File: config.mk
export PLATFORM = ihp-sg13g2
export DESIGN_NAME = wb_tracker
export DESIGN_NICKNAME = d
export VERILOG_FILES = /design/src/rtl/wb_tracker.sv
export SDC_FILE = /design/constraint.sdc
export NUM_CORES = 1
export LEC_CHECK = 0
export ABC_CLOCK_PERIOD_IN_PS = 4390
export BUFFER_PORTS_ARGS = -buffer_cell sg13g2_buf_2
export CAP_MARGIN = 20
export CORE_MARGIN = 24
export CORE_UTILIZATION = 40
export CTS_BUF_LIST = sg13g2_buf_16
export CTS_CLUSTER_SIZE = 8
export DETAILED_ROUTE_END_ITERATION = 7
export PLACE_DENSITY = 0.56
export SYNTH_ARGS = -nofsm -noshare
export SYNTH_HDL_FRONTEND = slang
export SYNTH_SLANG_ARGS = --single-unit
File: constraint.sdc
create_clock -name clk -period 4.39 [get_ports clk]
set_input_delay 1.317 -clock clk [delete_from_list [all_inputs] [get_ports clk]]
set_output_delay 1.317 -clock clk [all_outputs]
set_load 0.03 [all_outputs]
File: src/rtl/wb_tracker.sv
// wb_tracker: in-flight result tracker with in-order writeback and
// youngest-first operand forwarding for the execute stage. Each slot waits
// either on a fixed unit latency or on an external completion pulse.
module wb_tracker #(
  parameter int DEPTH = 4,
  parameter int NUNIT = 4,
  parameter int LAT_W = 6,
  parameter int XLEN  = 32,
  localparam int UW   = (NUNIT > 1) ? $clog2(NUNIT) : 1
) (
  input  logic                  clk,
  input  logic                  rst,
  input  logic                  issue_valid,
  output logic                  issue_ready,
  input  logic                  issue_wr,
  input  logic                  issue_fmode,
  input  logic [4:0]            issue_rd,
  input  logic                  issue_ext,
  input  logic [LAT_W-1:0]      issue_lat,
  input  logic [UW-1:0]         issue_unit,
  input  logic [XLEN-1:0]       issue_data,
  input  logic [NUNIT*XLEN-1:0] unit_data,
  input  logic                  ext_done,
  input  logic [XLEN-1:0]       ext_data,
  input  logic [1:0]            src_fmode,
  input  logic [9:0]            src_no,
  input  logic [2*XLEN-1:0]     src_rf,
  output logic [2*XLEN-1:0]     src_data,
  output logic                  hazard,
  output logic                  wb_valid,
  output logic                  wb_fmode,
  output logic [4:0]            wb_reg,
  output logic [XLEN-1:0]       wb_data,
  output logic                  done
);

  localparam int PW = $clog2(DEPTH);
  localparam logic [PW:0]      PTR_ONE = (PW+1)'(1);
  localparam logic [PW:0]      DEPTH_C = (PW+1)'(DEPTH);
  localparam logic [LAT_W-1:0] CNT_ONE = LAT_W'(1);

  // Pointers run free over PW+1 bits; the low PW bits index the slot array.
  logic [PW:0]      head_reg, tail_reg, count_reg, count_next;
  logic [PW-1:0]    head_idx, tail_idx;
  logic             issue_ready_reg;

  logic             slot_valid_reg [DEPTH];
  logic             slot_wr_reg    [DEPTH];
  logic             slot_fmode_reg [DEPTH];
  logic [4:0]       slot_rd_reg    [DEPTH];
  logic             slot_ext_reg   [DEPTH];
  logic [LAT_W-1:0] slot_cnt_reg   [DEPTH];
  logic [UW-1:0]    slot_unit_reg  [DEPTH];
  logic             slot_ready_reg [DEPTH];
  logic [XLEN-1:0]  slot_data_reg  [DEPTH];

  logic [XLEN-1:0]  unit_bus [NUNIT];
  logic [XLEN-1:0]  slot_byp [DEPTH];

  logic             issue_fire, retire_fire;
  logic             ext_hit;
  logic [PW-1:0]    ext_idx;
  logic [1:0]       port_haz;

  logic             wb_valid_reg, wb_fmode_reg, done_reg;
  logic [4:0]       wb_rd_reg;
  logic [XLEN-1:0]  wb_data_reg;

  assign head_idx    = head_reg[PW-1:0];
  assign tail_idx    = tail_reg[PW-1:0];
  assign issue_fire  = issue_valid && issue_ready_reg;
  assign retire_fire = slot_valid_reg[head_idx] && slot_ready_reg[head_idx];

  assign issue_ready = issue_ready_reg;
  assign wb_valid    = wb_valid_reg;
  assign wb_fmode    = wb_fmode_reg;
  assign wb_reg      = wb_rd_reg;
  assign wb_data     = wb_data_reg;
  assign done        = done_reg;

  genvar gi;

  // Unpack the flat unit result buses.
  for (gi = 0; gi < NUNIT; gi++) begin : g_unit
    assign unit_bus[gi] = unit_data[gi*XLEN +: XLEN];
  end

  // Each slot's selected unit bus, used for capture and same-cycle bypass.
  for (gi = 0; gi < DEPTH; gi++) begin : g_byp
    assign slot_byp[gi] = unit_bus[slot_unit_reg[gi]];
  end

  // Occupancy after this cycle's issue and retire.
  always_comb begin
    count_next = count_reg;
    if (issue_fire && !retire_fire)
      count_next = count_reg + PTR_ONE;
    else if (!issue_fire && retire_fire)
      count_next = count_reg - PTR_ONE;
  end

  // Oldest valid, still-pending external slot; scanned youngest to oldest so
  // the last hit is the oldest.
  always_comb begin : ext_scan
    logic [PW-1:0] idx;
    ext_hit = 1'b0;
    ext_idx = '0;
    idx     = '0;
    for (int k = DEPTH-1; k >= 0; k--) begin
      idx = head_idx + PW'(k);
      if (slot_valid_reg[idx] && slot_ext_reg[idx] && !slot_ready_reg[idx]) begin
        ext_hit = 1'b1;
        ext_idx = idx;
      end
    end
  end

  // Pointer, occupancy and registered issue_ready bookkeeping.
  always_ff @(posedge clk) begin
    if (rst) begin
      head_reg        <= '0;
      tail_reg        <= '0;
      count_reg       <= '0;
      issue_ready_reg <= 1'b1;
    end else begin
      if (issue_fire)  tail_reg <= tail_reg + PTR_ONE;
      if (retire_fire) head_reg <= head_reg + PTR_ONE;
      count_reg       <= count_next;
      issue_ready_reg <= (count_next < DEPTH_C);
    end
  end

  // Slot state: issue fill, latency countdown/capture, ext capture, retire pop.
  always_ff @(posedge clk) begin
    if (rst) begin
      for (int i = 0; i < DEPTH; i++) begin
        slot_valid_reg[i] <= 1'b0;
        slot_ready_reg[i] <= 1'b0;
        slot_cnt_reg[i]   <= '0;
      end
    end else begin
      for (int i = 0; i < DEPTH; i++) begin
        if (slot_valid_reg[i] && !slot_ext_reg[i] && slot_cnt_reg[i] != '0) begin
          slot_cnt_reg[i] <= slot_cnt_reg[i] - CNT_ONE;
          if (slot_cnt_reg[i] == CNT_ONE) begin
            slot_data_reg[i]  <= slot_byp[i];
            slot_ready_reg[i] <= 1'b1;
          end
        end
        if (ext_done && ext_hit && ext_idx == PW'(i)) begin
          slot_data_reg[i]  <= ext_data;
          slot_ready_reg[i] <= 1'b1;
        end
        if (retire_fire && head_idx == PW'(i))
          slot_valid_reg[i] <= 1'b0;
        // The tail slot is always empty when issue fires, so this cannot
        // collide with the updates above.
        if (issue_fire && tail_idx == PW'(i)) begin
          slot_valid_reg[i] <= 1'b1;
          slot_wr_reg[i]    <= issue_wr;
          slot_fmode_reg[i] <= issue_fmode;
          slot_rd_reg[i]    <= issue_rd;
          slot_ext_reg[i]   <= issue_ext;
          slot_unit_reg[i]  <= issue_unit;
          if (issue_ext) begin
            slot_ready_reg[i] <= 1'b0;
            slot_cnt_reg[i]   <= '0;
          end else if (issue_lat == '0) begin
            slot_ready_reg[i] <= 1'b1;
            slot_cnt_reg[i]   <= '0;
            slot_data_reg[i]  <= issue_data;
          end else begin
            slot_ready_reg[i] <= 1'b0;
            slot_cnt_reg[i]   <= issue_lat;
          end
        end
      end
    end
  end

  // Registered writeback of the retiring head slot.
  always_ff @(posedge clk) begin
    if (rst) begin
      wb_valid_reg <= 1'b0;
      done_reg     <= 1'b0;
      wb_fmode_reg <= 1'b0;
      wb_rd_reg    <= '0;
      wb_data_reg  <= '0;
    end else begin
      done_reg     <= retire_fire;
      wb_valid_reg <= retire_fire && slot_wr_reg[head_idx];
      if (retire_fire) begin
        wb_fmode_reg <= slot_fmode_reg[head_idx];
        wb_rd_reg    <= slot_rd_reg[head_idx];
        wb_data_reg  <= slot_data_reg[head_idx];
      end
    end
  end

  // Per read port: youngest in-flight producer, then writeback, then regfile.
  for (gi = 0; gi < 2; gi++) begin : g_port
    logic            fm;
    logic [4:0]      rn;
    logic [XLEN-1:0] rf;
    logic            hit;
    logic [PW-1:0]   hit_idx;
    logic            wb_hit;
    logic [XLEN-1:0] fwd_data;
    logic            haz;

    assign fm = src_fmode[gi];
    assign rn = src_no[gi*5 +: 5];
    assign rf = src_rf[gi*XLEN +: XLEN];

    // Scan oldest to youngest; the last match is the youngest producer.
    always_comb begin : match_scan
      logic [PW-1:0] idx;
      hit     = 1'b0;
      hit_idx = '0;
      idx     = '0;
      for (int k = 0; k < DEPTH; k++) begin
        idx = head_idx + PW'(k);
        if (slot_valid_reg[idx] && slot_wr_reg[idx] && slot_fmode_reg[idx] == fm &&
            slot_rd_reg[idx] == rn && (fm || rn != 5'd0)) begin
          hit     = 1'b1;
          hit_idx = idx;
        end
      end
    end

    assign wb_hit = wb_valid_reg && wb_fmode_reg == fm && wb_rd_reg == rn &&
                    (fm || rn != 5'd0);

    // Operand select; a pending youngest producer stalls rather than
    // falling back to an older copy.
    always_comb begin
      fwd_data = rf;
      haz      = 1'b0;
      if (hit) begin
        if (slot_ready_reg[hit_idx])
          fwd_data = slot_data_reg[hit_idx];
        else if (!slot_ext_reg[hit_idx] && slot_cnt_reg[hit_idx] == CNT_ONE)
          fwd_data = slot_byp[hit_idx];
        else
          haz = 1'b1;
      end else if (wb_hit) begin
        fwd_data = wb_data_reg;
      end
    end

    assign src_data[gi*XLEN +: XLEN] = fwd_data;
    assign port_haz[gi] = haz;
  end

  assign hazard = |port_haz;

endmodule

==> impl_metrics.json <==
{
  "status": "finished with violations",
  "violations": "negative setup slack",
  "synth_seq_area_share_pct": 19.0,
  "powerDensity_nw_per_um2": 163,
  "routabilityCongestion": 0.606,
  "endpoint_kind": "primary output",
  "drc": 0,
  "cp.required_ps": 3070,
  "grt_util_metal2_pct": 34.5,
  "numPortBuffers": 393,
  "dp_cells": 5609,
  "dieArea_um2": 202000,
  "cts.htree.levels": 3,
  "ir_drop_uv": 4770,
  "intPower_mw": 7.99,
  "grt_pass1_wl_um": 332000,
  "core_region_area_um2": 159000,
  "dpl.hpwl_um": 200000,
  "setup_ws_ps": -409,
  "grt_pass1_vias": 39100,
  "final.setup_skew_ps": 12.8,
  "die_h_um": 449,
  "grt_setup_unrepaired": "yes",
  "area_delta_synth_final_pct": 20.5,
  "route.metal3.wl_um": 104000,
  "max_clock_freq_mhz": 208,
  "path_cells": "buf_16 > xnor2_1 > nand4_1 > a221oi_1 > buf_2 > or2_1 > nand4_1 > nand4_1 > buf_4 > buf_8 > buf_16 > buf_8 > buf_8 > nand3_1 > nand3_1 > buf_4 > o21ai_1 > a221oi_1 > buf_2 > buf_8",
  "cts_tree": "built",
  "overflow": 0,
  "antenna_found_initial": 3,
  "maxSlewViolCount": 0,
  "place_ws_ps": -669,
  "netSwitchingFraction_pct": 36.8,
  "post-route-util_pct": 48.7,
  "p_sw_mw": 4.65,
  "grtUsagemetal4_pct": 1.94,
  "grt_max_degree": 9,
  "via_per_inst": 7.30,
  "detail_route.wl_per_cell_um": 41.8,
  "setup_violations": 65,
  "drive_gt1_share_pct": 17.6,
  "whs_ps": 296,
  "ios": 394,
  "slowest_stage": "nand4_1",
  "finalSetupTns_ps": -21720,
  "ys_ff_latch": 250,
  "worstPathMaxFanout": 8,
  "power_leakage_nw": 5560,
  "layout_common_cells": "buf_1 (592), buf_2 (559), o21ai_1 (542), mux2_1 (501), a21oi_1 (496)",
  "placed_cell_area_um2": 73000,
  "n_fill_cell": 9644,
  "drt_wl_total_um": 238000,
  "netlist_area_um2": 64300,
  "pwr-share-seq_pct": 36.2,
  "worstMarginPinSlew_ps": 967,
  "die_width_um": 449,
  "largest_register_ffs": 128,
  "drv_fanout": 0,
  "wirelength_metal2_um": 109000,
  "nets": 5994,
  "cpPeakStageDelay_ps": 200,
  "yosysWarnings": 1,
  "start_util_pct": 40.4,
  "num_vias": 41600,
  "cts_made_buffers": 41,
  "power_frac_comb_pct": 46.5,
  "num_antenna_cells": 0,
  "fin_crit_sh_pct": 109,
  "hold_path.class": "flip-flop to flip-flop",
  "syn_area_per_cell_um2": 13.7,
  "clk_latency_ps": 290,
  "gr-usage-all-layers_pct": 14.7,
  "clk_pin_slew_ps": 20,
  "hold_buffers": 0,
  "dr.first_iter.drc_count": 3874,
  "fp-row-count": 105,
  "n_tap_cell": 0,
  "crit_path_frequent_cell": "buf_8",
  "synth_cells": 4708,
  "cap_violations": 0,
  "clkPwrFrac_pct": 17.3,
  "ys.flop_type": "dfrbpq_1",
  "cts_root_buf": "buf_16",
  "cp.arrival_ps": 3480,
  "dr.pass1.iters": 5,
  "start_kind": "input pin",
  "final_cell_area_um2": 77500,
  "finalHoldViolCount": 0,
  "critical_path_class": "input pin to primary output",
  "slew_headroom_pct": 61.4,
  "ant_nets": 0,
  "use_metal3_pct": 23.2,
  "synth.distinct_cells": 37,
  "final_cells": 5705,
  "busiest_layer": "Metal2",
  "fin_crit_ps": 4800,
  "layout_commonest_cell": "buf_1",
  "finalPower_mw": 12.7,
  "clk_path_buf_depth": 3,
  "cts_num_sinks": 250,
  "wl_metal4_um": 22700
}
[critical path, delay by kind of cell]
kind	cells	cell delay, ps
xor+xnor	1	100
buf+inv	10	990
compound gates	3	440
simple gates	6	640
[Yosys cell counts (8+ instances only)]
| cell | n | area share [%] |
|---|---|---|
| buf_4 | 87 | 2.0 |
| xor2_1 | 11 | 0.25 |
| a21o_1 | 30 | 0.59 |
| dfrbpq_1 | 250 | 19 |
| buf_16 | 8 | 0.56 |
| mux2_1 | 523 | 15 |
| and2_1 | 72 | 1.0 |
| and3_1 | 45 | 0.89 |
| xnor2_1 | 66 | 1.5 |
| buf_1 | 422 | 4.8 |
| or2_1 | 11 | 0.16 |
| a221oi_1 | 237 | 5.3 |
| nand3_1 | 210 | 3.0 |
| nor2b_1 | 37 | 0.52 |
| nor3_1 | 107 | 1.5 |
| nand2b_1 | 75 | 1.1 |
| nand3b_1 | 10 | 0.20 |
| nor4_1 | 8 | 0.14 |
| inv_1 | 248 | 2.1 |
| o21ai_1 | 542 | 7.6 |
| nor2_1 | 141 | 1.6 |
| a21oi_1 | 511 | 7.2 |
| buf_8 | 29 | 1.1 |
| nor3_2 | 13 | 0.33 |
| nand4_1 | 16 | 0.27 |
| a22oi_1 | 212 | 3.6 |
| mux4_1 | 192 | 11 |
| or4_1 | 9 | 0.20 |
| nand2_1 | 387 | 4.4 |
| or3_1 | 20 | 0.39 |
| buf_2 | 167 | 2.4 |
[final cells by class]
type	instances	area [um2]	share of cell area (%)
repair buffers	1419	15800	20.4
clock buffers	42	1910	2.46
tie cells	250	1810	2.34
multi-input cells	3495	44400	57.2
inverters	249	1380	1.77
flip-flops and latches	250	12200	15.8
[path summary, 6_finish.rpt]
path | startpoint | to | slack, ps | depth (start not counted)
max | src_no[2] | src_data[0] | -410 | 20
min | slot_cnt_reg[3][5]$_DFFE_PP_ | slot_cnt_reg[3][5]$_DFFE_PP_ | 300 | 2
max reg2reg | head_reg[0]$_SDFFE_PP0P_ | slot_data_reg[0][20]$_DFFE_PP_ | 860 | 17
min reg2reg | slot_cnt_reg[3][5]$_DFFE_PP_ | slot_cnt_reg[3][5]$_DFFE_PP_ | 300 | 2
[routing by layer]
metal,up-vias,part of all wire (%)
Metal5,-,0.95
Metal4,135,9.5
Metal3,2485,44
Metal2,19700,46
Metal1,19300,-
[power by group through the flow]
stage | clock (mW) | combinational [mW] | sequential, mW
floorplan | 0 | 4.49 | 3.90
global placement | 0 | 5.55 | 4.59
detailed placement | 0 | 5.60 | 4.59
CTS | 2.19 | 5.75 | 4.56
global route | 2.28 | 6.28 | 4.65
finish | 2.19 | 5.88 | 4.58
[timing repair]
| item | CTS | global route |
|---|---|---|
| endpoints found under the setup margin | 65 | 65 |
| endpoints found under the hold margin | 0 | 0 |
| pin swaps | 127 | 82 |
| gates resized for setup | 286 | 51 |
| setup buffers | 46 | 16 |
[cells by family (layout without fill, tap and decap cells)]
group / count (synthesis) / after routing / share of synthesized area [%]
AO/OA/AOI/OAI: 1534 / 1534 / 24.4
buffers and inverters: 962 / 1710 / 12.8
XOR/XNOR: 77 / 77 / 1.74
other: 1 / 250 / 0.0113
AND/OR/NAND/NOR: 1167 / 1167 / 15.8
multiplexers: 717 / 717 / 26.2
flip-flops: 250 / 250 / 19.0
(Power assumes the default switching activity.)
